File: config.mk
export PLATFORM = ihp-sg13g2
export DESIGN_NAME = btn_conditioner
export DESIGN_NICKNAME = d
export VERILOG_FILES = /design/src/rtl/btn_conditioner_pkg.sv /design/src/rtl/btn_debounce_ch.sv /design/src/rtl/btn_conditioner.sv
export SDC_FILE = /design/constraint.sdc
export NUM_CORES = 1
export LEC_CHECK = 0
export BUFFER_PORTS_ARGS = -buffer_cell sg13g2_buf_2
export CORE_ASPECT_RATIO = 1.75
export CORE_MARGIN = 17
export CORE_UTILIZATION = 62
export CTS_BUF_LIST = sg13g2_buf_4
export CTS_CLUSTER_SIZE = 6
export DETAILED_ROUTE_END_ITERATION = 6
export PLACE_DENSITY = 0.95
export SYNTH_ARGS = -nofsm -noshare
export SYNTH_HDL_FRONTEND = slang
export SYNTH_HIERARCHICAL = 1
export SYNTH_SLANG_ARGS = --single-unit
File: constraint.sdc
create_clock -name clk -period 2.5 [get_ports clk]
set_input_delay 0.75 -clock clk [delete_from_list [all_inputs] [get_ports clk]]
set_output_delay 0.75 -clock clk [all_outputs]
set_load 0.1 [all_outputs]
File: src/rtl/btn_conditioner_pkg.sv
// Shared helpers for the push-button front end.
package btn_conditioner_pkg;

    // Width that can hold values 0..n inclusive.
    function automatic int cnt_w(input int n);
        return (n < 1) ? 1 : $clog2(n + 1);
    endfunction

endpackage

File: src/rtl/btn_debounce_ch.sv
// One button channel: 2-FF sync, debounce, edge pulses, long-press pulse.
module btn_debounce_ch
    import btn_conditioner_pkg::*;
#(
    parameter int DEBOUNCE_CYCLES = 500000,
    parameter int LONG_CYCLES     = 50000000
) (
    input  logic clk,
    input  logic rst,
    input  logic i_btn,
    output logic o_level,
    output logic o_press,
    output logic o_release,
    output logic o_long
);

    localparam int DW = cnt_w(DEBOUNCE_CYCLES);
    localparam int HW = cnt_w(LONG_CYCLES);
    localparam logic [DW-1:0] DB_LAST = DW'(DEBOUNCE_CYCLES - 1);
    localparam logic [HW-1:0] HOLD_LAST = HW'(LONG_CYCLES - 1);

    logic          r_sync1;
    logic          r_sync2;
    logic          r_stable;
    logic [DW-1:0] r_cnt;
    logic [HW-1:0] r_hold;
    logic          r_fired;
    logic          r_press;
    logic          r_release;
    logic          r_long;

    always_ff @(posedge clk) begin
        if (rst) begin
            r_sync1 <= 1'b0;
            r_sync2 <= 1'b0;
        end else begin
            r_sync1 <= i_btn;
            r_sync2 <= r_sync1;
        end
    end

    always_ff @(posedge clk) begin
        if (rst) begin
            r_stable  <= 1'b0;
            r_cnt     <= '0;
            r_press   <= 1'b0;
            r_release <= 1'b0;
        end else begin
            r_press   <= 1'b0;
            r_release <= 1'b0;
            if (r_sync2 == r_stable) begin
                r_cnt <= '0;
            end else if (r_cnt == DB_LAST) begin
                r_stable  <= r_sync2;
                r_cnt     <= '0;
                r_press   <= r_sync2;
                r_release <= ~r_sync2;
            end else begin
                r_cnt <= r_cnt + 1'b1;
            end
        end
    end

    // Hold timer saturates once fired so a long press reports only once.
    always_ff @(posedge clk) begin
        if (rst) begin
            r_hold  <= '0;
            r_fired <= 1'b0;
            r_long  <= 1'b0;
        end else begin
            r_long <= 1'b0;
            if (!r_stable) begin
                r_hold  <= '0;
                r_fired <= 1'b0;
            end else if (!r_fired) begin
                if (r_hold == HOLD_LAST) begin
                    r_long  <= 1'b1;
                    r_fired <= 1'b1;
                end else begin
                    r_hold <= r_hold + 1'b1;
                end
            end
        end
    end

    assign o_level   = r_stable;
    assign o_press   = r_press;
    assign o_release = r_release;
    assign o_long    = r_long;

endmodule

File: src/rtl/btn_conditioner.sv
// Multi-channel button conditioner: NUM_BTN independent debounce channels.
module btn_conditioner
    import btn_conditioner_pkg::*;
#(
    parameter int NUM_BTN         = 4,
    parameter int DEBOUNCE_CYCLES = 500000,
    parameter int LONG_CYCLES     = 50000000
) (
    input  logic               clk,
    input  logic               rst,
    input  logic [NUM_BTN-1:0] btn,
    output logic [NUM_BTN-1:0] btn_level,
    output logic [NUM_BTN-1:0] btn_press,
    output logic [NUM_BTN-1:0] btn_release,
    output logic [NUM_BTN-1:0] btn_long
);

    for (genvar g = 0; g < NUM_BTN; g++) begin : g_ch
        btn_debounce_ch #(
            .DEBOUNCE_CYCLES(DEBOUNCE_CYCLES),
            .LONG_CYCLES    (LONG_CYCLES)
        ) u_ch (
            .clk      (clk),
            .rst      (rst),
            .i_btn    (btn[g]),
            .o_level  (btn_level[g]),
            .o_press  (btn_press[g]),
            .o_release(btn_release[g]),
            .o_long   (btn_long[g])
        );
    end

endmodule

# Word-level counts from Yosys, hierarchy flattened
# Index checks and enable logic that the tools add are counted.
# op_classes
addsub,8
n_mul,0
n_div,0
order_cmp,0
eq_ne,12
shift,0
n_mux,8
n_bitwise,24
n_reduce_logical,24
# op_table
operator,n
$add 26x1->26 const B,4
$eq 26x26->1 const B,4
$add 19x1->19 const B,4
$eq 19x19->1 const B,4
$reduce_or 3->1,12
$not 1->1,24
$reduce_and 2->1,8
$mux 1,8
$reduce_or 2->1,4
$eq 1x1->1,4
# word_totals
reg_bits,208
latch_bits,0
ram_bits,0
rom_bits,0
in_bits,6
output_inout_bits,16
wordCells,112
mem_count,0

# Depth between registers and ports, before layout
# Gate-level depths: netlist of the first run.
# depth
word_depth,3
mapped_depth,7
ltp_nobuf,5

# Hierarchy
# The synthesis of the first run kept the hierarchy.
# by_module_without_submodules
mod,n_inst,cells_each,area_each_um2,seq_area_each_um2
btn_debounce_ch (g_ch[0].u_ch ...),3,267,4715.6,2547.4
btn_debounce_ch (g_ch[3].u_ch),1,274,4759.2,2547.4

# Worst setup path before layout of the first run
# OpenSTA, ideal clock, no wires.
# synth_path
path_kind,input port to flip-flop
start,input rst
end,register g_ch[3].u_ch.r_fired
setup_time_ns,0.129
arrival_ns,1.247
t_required_ns,2.371
slack_ns,1.124
stages,4
path_buffers,2
cell_sequence,nand2b_1 buf_1 buf_1 a21oi_1
# synth_between
elab_chain_cells,1
# synth_lines
element,line,text
"start, declared",btn_conditioner.sv:10,"input logic rst,"
$reduce_or 2->1 (no source line),-,
"end signal, assigned",btn_debounce_ch.sv:68,r_fired <= 1'b0;
"end signal, assigned",btn_debounce_ch.sv:74,r_fired <= 1'b0;
"end signal, assigned",btn_debounce_ch.sv:78,r_fired <= 1'b1;
"end, declared",btn_debounce_ch.sv:27,logic r_fired;
# No other way between the ends.
# A chain may end at the register's enable or synchronous reset.

# Final worst setup path of the first run
# layout_path
start,register g_ch[2].u_ch.r_hold[1]
end,register g_ch[2].u_ch.r_hold[22]
# layout_between
elab_chain_cells,3
word_cells_on_any_way,4
cone_classes,add/sub (1); eq/ne (1); bitwise (1); reduce/logical (1)
# layout_lines
element,line,text
"start, declared",btn_debounce_ch.sv:26,logic [HW-1:0] r_hold;
"start signal, assigned",btn_debounce_ch.sv:80,r_hold <= r_hold + 1'b1;
branches (longest 3 deep; another with $add 26x1->26),-,
# Parallel ways; which one is timed is not known.

==> impl_results.md, run 1 <==
- VDD IR max: between 3000 and 4000 uV
- GRT Util Overall: roughly 8.6%
- H-Tree Depth: 3
- GR Util Metal2: 27.19%
- Largest cells by area after synthesis: dfrbpq_1 54%, nor2_1 6.2%, xor2_1 4.5%
- Distinct cell type count after synthesis: 30
- Yosys warning count: 7
- Crit share post-route: approximately 65%
- Origin of the critical flop-to-flop path: g_ch[2].u_ch/r_hold[1]
- R2R cell count: 5
- Critical-path top delay cell: nand4_1
- RSZ-0062 raised after global routing: false
- Post-CTS Setup Repair Bufs: 0
- Highest Clock Rate: between 0.6 and 0.7 GHz
- Metal3 global-route usage: about a tenth
- Share of layout cells above drive strength 1: ~6.5%
- DR vias/cell: around 6.0
- Syn avg cell area: about 18 sq um
- Reg2reg end: g_ch[2].u_ch/r_hold[22]
- ANT nets after route: 0
- Worst slack at placement: just under 0.7 ns
- Synthesized netlist cell count: 1075
- Cell Count, Final, Fillers Out: about 1400
- Most frequent cells in the layout: 208 x dfrbpq_1, 208 x tiehi, 161 x nor2_1, 60 x nand2_1, 59 x xor2_1
- Die X: about 170 microns
- Ant diodes: 0
- Mapped Area: ~0.019 sq mm
- Clock Latency Late Sink: between 0.3 and 0.4 ns
- Crit path top cell by count: nand4_1
- Longest Clk Path Bufs: 3
- Measured slew at the worst slew-check pin: ~0.41 ns
- Hold Crit Start: g_ch[0].u_ch/r_sync1
- Final Setup Violations: 0
- Leakage: between 600 and 700 nW
- Setup WS post-layout: 0.8742 ns
- Total gr overflow: 0
- Core ar.: between 0.02 and 0.03 sq mm
- CP Capture Type: register
- Flop-to-flop setup slack: between 0.8 and 0.9 ns
- Ports: 22
- Placer Congestion: between 0.4 and 0.5
- Well tap count: 0
- Antenna violations before repair: 0
- Iter 0 DRT Violations: ~600
- Largest net degree at the start of global routing: 9
- Average wire per standard cell: approximately 20 microns
- Final net count: approximately 1400
- First-pass GRT wire length: ~47000 microns
- CTS tree: done
- Final WL: approximately 28000 microns
- Status: finished, final reports clean
- Placed cells: 1306
- Hold Path Depth: 1
- WHS Endpoint: g_ch[0].u_ch/r_sync2
- Root buf cell: buf_4
- CP startpoint kind: register
- Register bit total from synthesis: 208
- Max Slew Vio Count: 0
- Worst path cell trace: nand4_1 > nor2_1 > nand4_1 > or3_1 > a21oi_1
- Resized cells post-CTS: 0
- HPWL Detailed: slightly above 20000 microns
- Total die area: approximately 0.044 sq mm
- Worst endpoint required time: about 2.7 ns
- Vias in the first global route: between 7000 and 8000
- Vias post-DR: 8180
- Area share of the leading cell type in the synthesized netlist: between 50% and 60%
- Tot Pwr: a little over 6 mW
- Clk sinks: roughly 210
- Arr. time, crit path: between 1.5 and 2 ns
- TNS Setup: 0 ns
- Yosys top cell by area: dfrbpq_1
- Hold slack: 0.2653 ns
- Worst Skew: 0.01901 ns
- Drt pass-1 iters: 5
- CP max FO: 7
- Final hold vios: 0
- Register area share after synthesis: 53.90%
- Min-Delay Path Class: reg -> reg
- Cell family with most CP delay: simple AND/OR/NAND/NOR gates
- Pwr/cell area: approximately 280 mW/mm^2
- Post-route DRC: 0
- Site Rows: 60
- Rel. slew slack: around 84%
- Final Critical Period: 1.626 ns
- Layer with the highest usage: Metal2
- CP peak stage delay: around 0.38 ns
- TritonCTS buffer count: 44
- Input/output buffers: 21
- Critical path class: reg -> reg
- Metal4 Usage GRT: 0.1993%
- Initial Util: 63.38%
- Buf/Inv on CP: 0
- Area growth from synthesis to layout: 12.65%
- Die Y: between 200 and 300 microns
- Clk pin slew, worst setup/hold paths: around 0.040 ns
- Post-CTS Hold Fix Bufs: 0
- Number of max-cap violations: 0
- Pins over their fanout limit: 0
[kinds of logic (layout without fill, tap and decap cells)]
group / after synthesis / after routing / synth area share, %
other: 4 / 208 / 0.1536
AO/OA/AOI/OAI: 112 / 112 / 5.374
multiplexers: 21 / 21 / 2.015
buffers and inverters: 67 / 145 / 2.457
flip-flops: 208 / 208 / 53.90
XOR/XNOR: 108 / 108 / 8.292
AND/OR/NAND/NOR: 555 / 555 / 27.81
[worst max path at each step]
| stage | start | to | cells past startpoint |
|---|---|---|---|
| after floorplan | rst | g_ch[3].u_ch/r_fired | 4 |
| after global placement | rst | g_ch[2].u_ch/r_hold[6] | 7 |
| after detailed placement | rst | g_ch[2].u_ch/r_hold[6] | 7 |
| after CTS | g_ch[2].u_ch/o_level | btn_level[2] | 1 |
| after global routing | g_ch[0].u_ch/r_hold[1] | g_ch[0].u_ch/r_hold[22] | 5 |
| final | g_ch[2].u_ch/r_hold[1] | g_ch[2].u_ch/r_hold[22] | 5 |
[cells in the mapped netlist (all sizes together)]
cell / instances
dfrbpq: 208
nor2: 161
nand2: 63
xor2: 59
nand3: 57
nand4: 57
o21ai: 57
a21oi: 55
xnor2: 49
or3: 46
inv: 37
nor3: 36
nor4: 34
buf: 30
and2: 28
nor2b: 23
mux2: 21
and4: 14
nand2b: 12
or4: 10
nand3b: 7
and3: 5
tiehi: 4
or2: 2
[routing by layer]
metal / routed length [microns] / up-vias
Metal3: 9570 / 275
Metal5: 0 / -
Metal4: 1371 / 0
Metal1: - / 4270
Metal2: 17000 / 3635
[area by class of cell]
cell class	instances	area, sq um
multi-input combinational	796	8223
inverter	37	201.4
timing repair buffer	57	451.8
tie	208	1510
clock buffer	49	711.2
sequential	208	10190
fill	1307	8531
clock inverter	2	10.89
[metrics by stage]
| stage | area [sq um] | util [%] |
|---|---|---|
| 2_1_floorplan | 20390 | - |
| 3_3_place_gp | 20580 | 68.98 |
| 3_5_place_dp | 20580 | 68.98 |
| 4_1_cts | 21300 | 71.40 |
| 5_1_grt | 21300 | 71.40 |
| 6_report | 21300 | 71.40 |
[report_power, final]
group | switching [mW] | total [mW] | internal [mW]
registers | 0.00394 | 4.50 | 4.49
logic | 0.0507 | 0.0608 | 0.00996
clock network | 0.750 | 1.47 | 0.720
[sequential cells by signal, indices dropped and copies added, names as in the netlist]
name,flops
g_ch.u_ch/o_level,4
g_ch.u_ch/r_sync1,4
g_ch.u_ch/o_release,4
g_ch.u_ch/r_fired,4
g_ch.u_ch/r_sync2,4
g_ch.u_ch/o_press,4
g_ch.u_ch/o_long,4
g_ch.u_ch/r_hold,104
g_ch.u_ch/r_cnt,76
Note: power is estimated with default switching activity, not from simulation.
==> run 2, diff against run 1 <==
==> constraint.sdc (replaced) <==
create_clock -name clk -period 1.6 [get_ports clk]
set_input_delay 0.48 -clock clk [delete_from_list [all_inputs] [get_ports clk]]
set_output_delay 0.48 -clock clk [all_outputs]
set_load 0.1 [all_outputs]
==> run 2 against run 1 <==
  * Clock skew is 0.0079 ns lower
  * Final cell count is 2.1% higher
  * Worst hold slack worse by 0.0069 ns
  * Global-route usage is 0.25 points higher
==> impl_results.md, run 2 (synthesis results as in run 1) <==
- Post-route DRC: 0 (unchanged)
- Worst endpoint required time: 1.83 ns (-0.90 ns)
- Min-Delay Path Class: reg -> reg
- HPWL Detailed: 21270 microns (+3.6%)
- CTS tree: done
- Status: finished, final reports clean
- Tot Pwr: 9.446 mW (+57%)
- Final net count: 1383 (+1.8%)
- Site Rows: 60 (unchanged)
- DR vias/cell: 5.904 (-2.1%)
- Flop-to-flop setup slack: 0.12 ns (-0.75 ns)
- Longest Clk Path Bufs: 3 (unchanged)
- Clock Latency Late Sink: 0.36 ns (about the same)
- TNS Setup: 0 ns (unchanged)
- Drt pass-1 iters: 5 (unchanged)
- Measured slew at the worst slew-check pin: 0.4717 ns (+0.05921 ns)
- Total gr overflow: 0 (unchanged)
- Final WL: 28510 microns (+2.0%)
- Pwr/cell area: 438.9 mW/mm^2 (+55%)
- Final Setup Violations: 0 (unchanged)
- Rel. slew slack: 81.19% (-2.4 points)
- VDD IR max: 6054 uV (+83%)
- TritonCTS buffer count: 45 (+2.3%)
- Vias in the first global route: 7837 (+2.5%)
- Root buf cell: buf_4
- Total die area: 0.04399 sq mm (unchanged)
- Final hold vios: 0 (unchanged)
- Hold slack: 0.2584 ns (-0.006917 ns)
- Reg with most FFs: g_ch.u_ch/r_hold
- Die X: 166.0 microns (unchanged)
- Highest Clock Rate: 0.6778 GHz (+10%)
- Final Critical Period: 1.475 ns (-0.1504 ns)
- Biggest regs: g_ch.u_ch/r_hold (104), g_ch.u_ch/r_cnt (76)
- RSZ-0062 raised after global routing: false
- Iter 0 DRT Violations: 509 (-17%)
- Ports: 22 (unchanged)
- Setup WS post-layout: 0.1246 ns (-0.7496 ns)
- Ant diodes: 0 (unchanged)
- Clk pin slew, worst setup/hold paths: 0.04 ns (about the same)
- Number of max-cap violations: 0 (unchanged)
- Max Slew Vio Count: 0 (unchanged)
- Vias post-DR: 8177 (-0.037%)
- Clk sinks: 208 (unchanged)
- Area growth from synthesis to layout: 13.85%
- Worst Skew: 0.01110 ns (-0.007906 ns)
- Placer Congestion: 0.4697 (-0.34%)
- Resized cells post-CTS: 0 (unchanged)
- First-pass GRT wire length: 47830 microns (+2.8%)
- ANT nets after route: 0 (unchanged)
- H-Tree Depth: 3 (unchanged)
- Most frequent cells in the layout: 208 x dfrbpq_1, 208 x tiehi, 161 x nor2_1, 60 x nand2_1, 59 x xor2_1
- Leakage: 617.9 nW (-1.2%)
- Critical path class: reg -> reg
- CP startpoint kind: register
- Crit share post-route: 92.21% (+27 points)
- Well tap count: 0 (unchanged)
- Post-CTS Hold Fix Bufs: 0 (unchanged)
- Largest net degree at the start of global routing: 9 (unchanged)
- Design area: 0.02152 sq mm (+1.1%)
- Die Y: 265.0 microns (unchanged)
- Worst slack at placement: 0.1532 ns (-0.5199 ns)
- Share of layout cells above drive strength 1: 6.643% (+0.16 points)
- Max reg flops: 104 (unchanged)
- Antenna violations before repair: 0 (unchanged)
- Initial Util: 63.38% (unchanged)
- CP max FO: 7 (unchanged)
- Post-CTS Setup Repair Bufs: 0 (unchanged)
- Placed cell areas: 0.02077 sq mm (+0.97%)
- Arr. time, crit path: 1.70 ns (-0.15 ns)
- CP Capture Type: register
- Average wire per standard cell: 20.59 microns (about the same)
- GRT Util Overall: 8.903% (+0.25 points)
- Core ar.: 0.02983 sq mm (unchanged)
- Pins over their fanout limit: 0 (unchanged)
- Input/output buffers: 21 (unchanged)
## run 2: critical path, stage by stage, from the launching register on
cell and delay, ns:
dfrbpq_1 0.24, nand4_1 0.23, or4_1 0.33, nor3_2 0.17, buf_1 0.18, or3_1 0.12
a21oi_1 0.07
## run 2: per-stage QoR
| stage | std cells | utilization, % |
|---|---|---|
| 3_5_place_dp | 1330 | 69.65 |
| 2_1_floorplan | 1279 | - |
| 3_3_place_gp | 1330 | 69.65 |
| 4_1_cts | 1385 | 72.16 |
| 5_1_grt | 1385 | 72.16 |
| 6_report | 1385 | 72.16 |
## run 2: per-layer routing
metal | vias up | wire [microns] | track usage (%)
Metal1 | 4320 | - | -
Metal2 | 3559 | 17660 | 27.71
Metal3 | 298 | 9357 | 9.970
Metal4 | 0 | 1496 | 0.4406
Metal5 | - | 0 | 0
## run 2: area by class of cell
| cell class | instances | area (sq um) |
|---|---|---|
| Timing Repair Buffer | 81 | 651.4 |
| Fill cell | 1291 | 8305 |
| Inverter | 37 | 201.4 |
| Tie cell | 208 | 1510 |
| Sequential cell | 208 | 10190 |
| Multi-Input combinational cell | 796 | 8223 |
| Clock inverter | 6 | 38.10 |
| Clock buffer | 49 | 711.2 |
## run 2: worst paths after layout
kind                                start                endpoint  cells past startpoint
setup / recovery  g_ch[2].u_ch/r_hold[20]  g_ch[2].u_ch/r_hold[3]                      6
setup reg to reg  g_ch[2].u_ch/r_hold[20]  g_ch[2].u_ch/r_hold[3]                      6
hold reg to reg      g_ch[2].u_ch/r_sync1    g_ch[2].u_ch/r_sync2                      1
hold / removal       g_ch[2].u_ch/r_sync1    g_ch[2].u_ch/r_sync2                      1
## run 2: report_power, final
part	total (mW)	switching, mW	internal, mW
combinational	0.0980	0.0820	0.0159
clock	2.32	1.18	1.14
sequential	7.03	0.00625	7.02
total	9.45	1.27	8.18
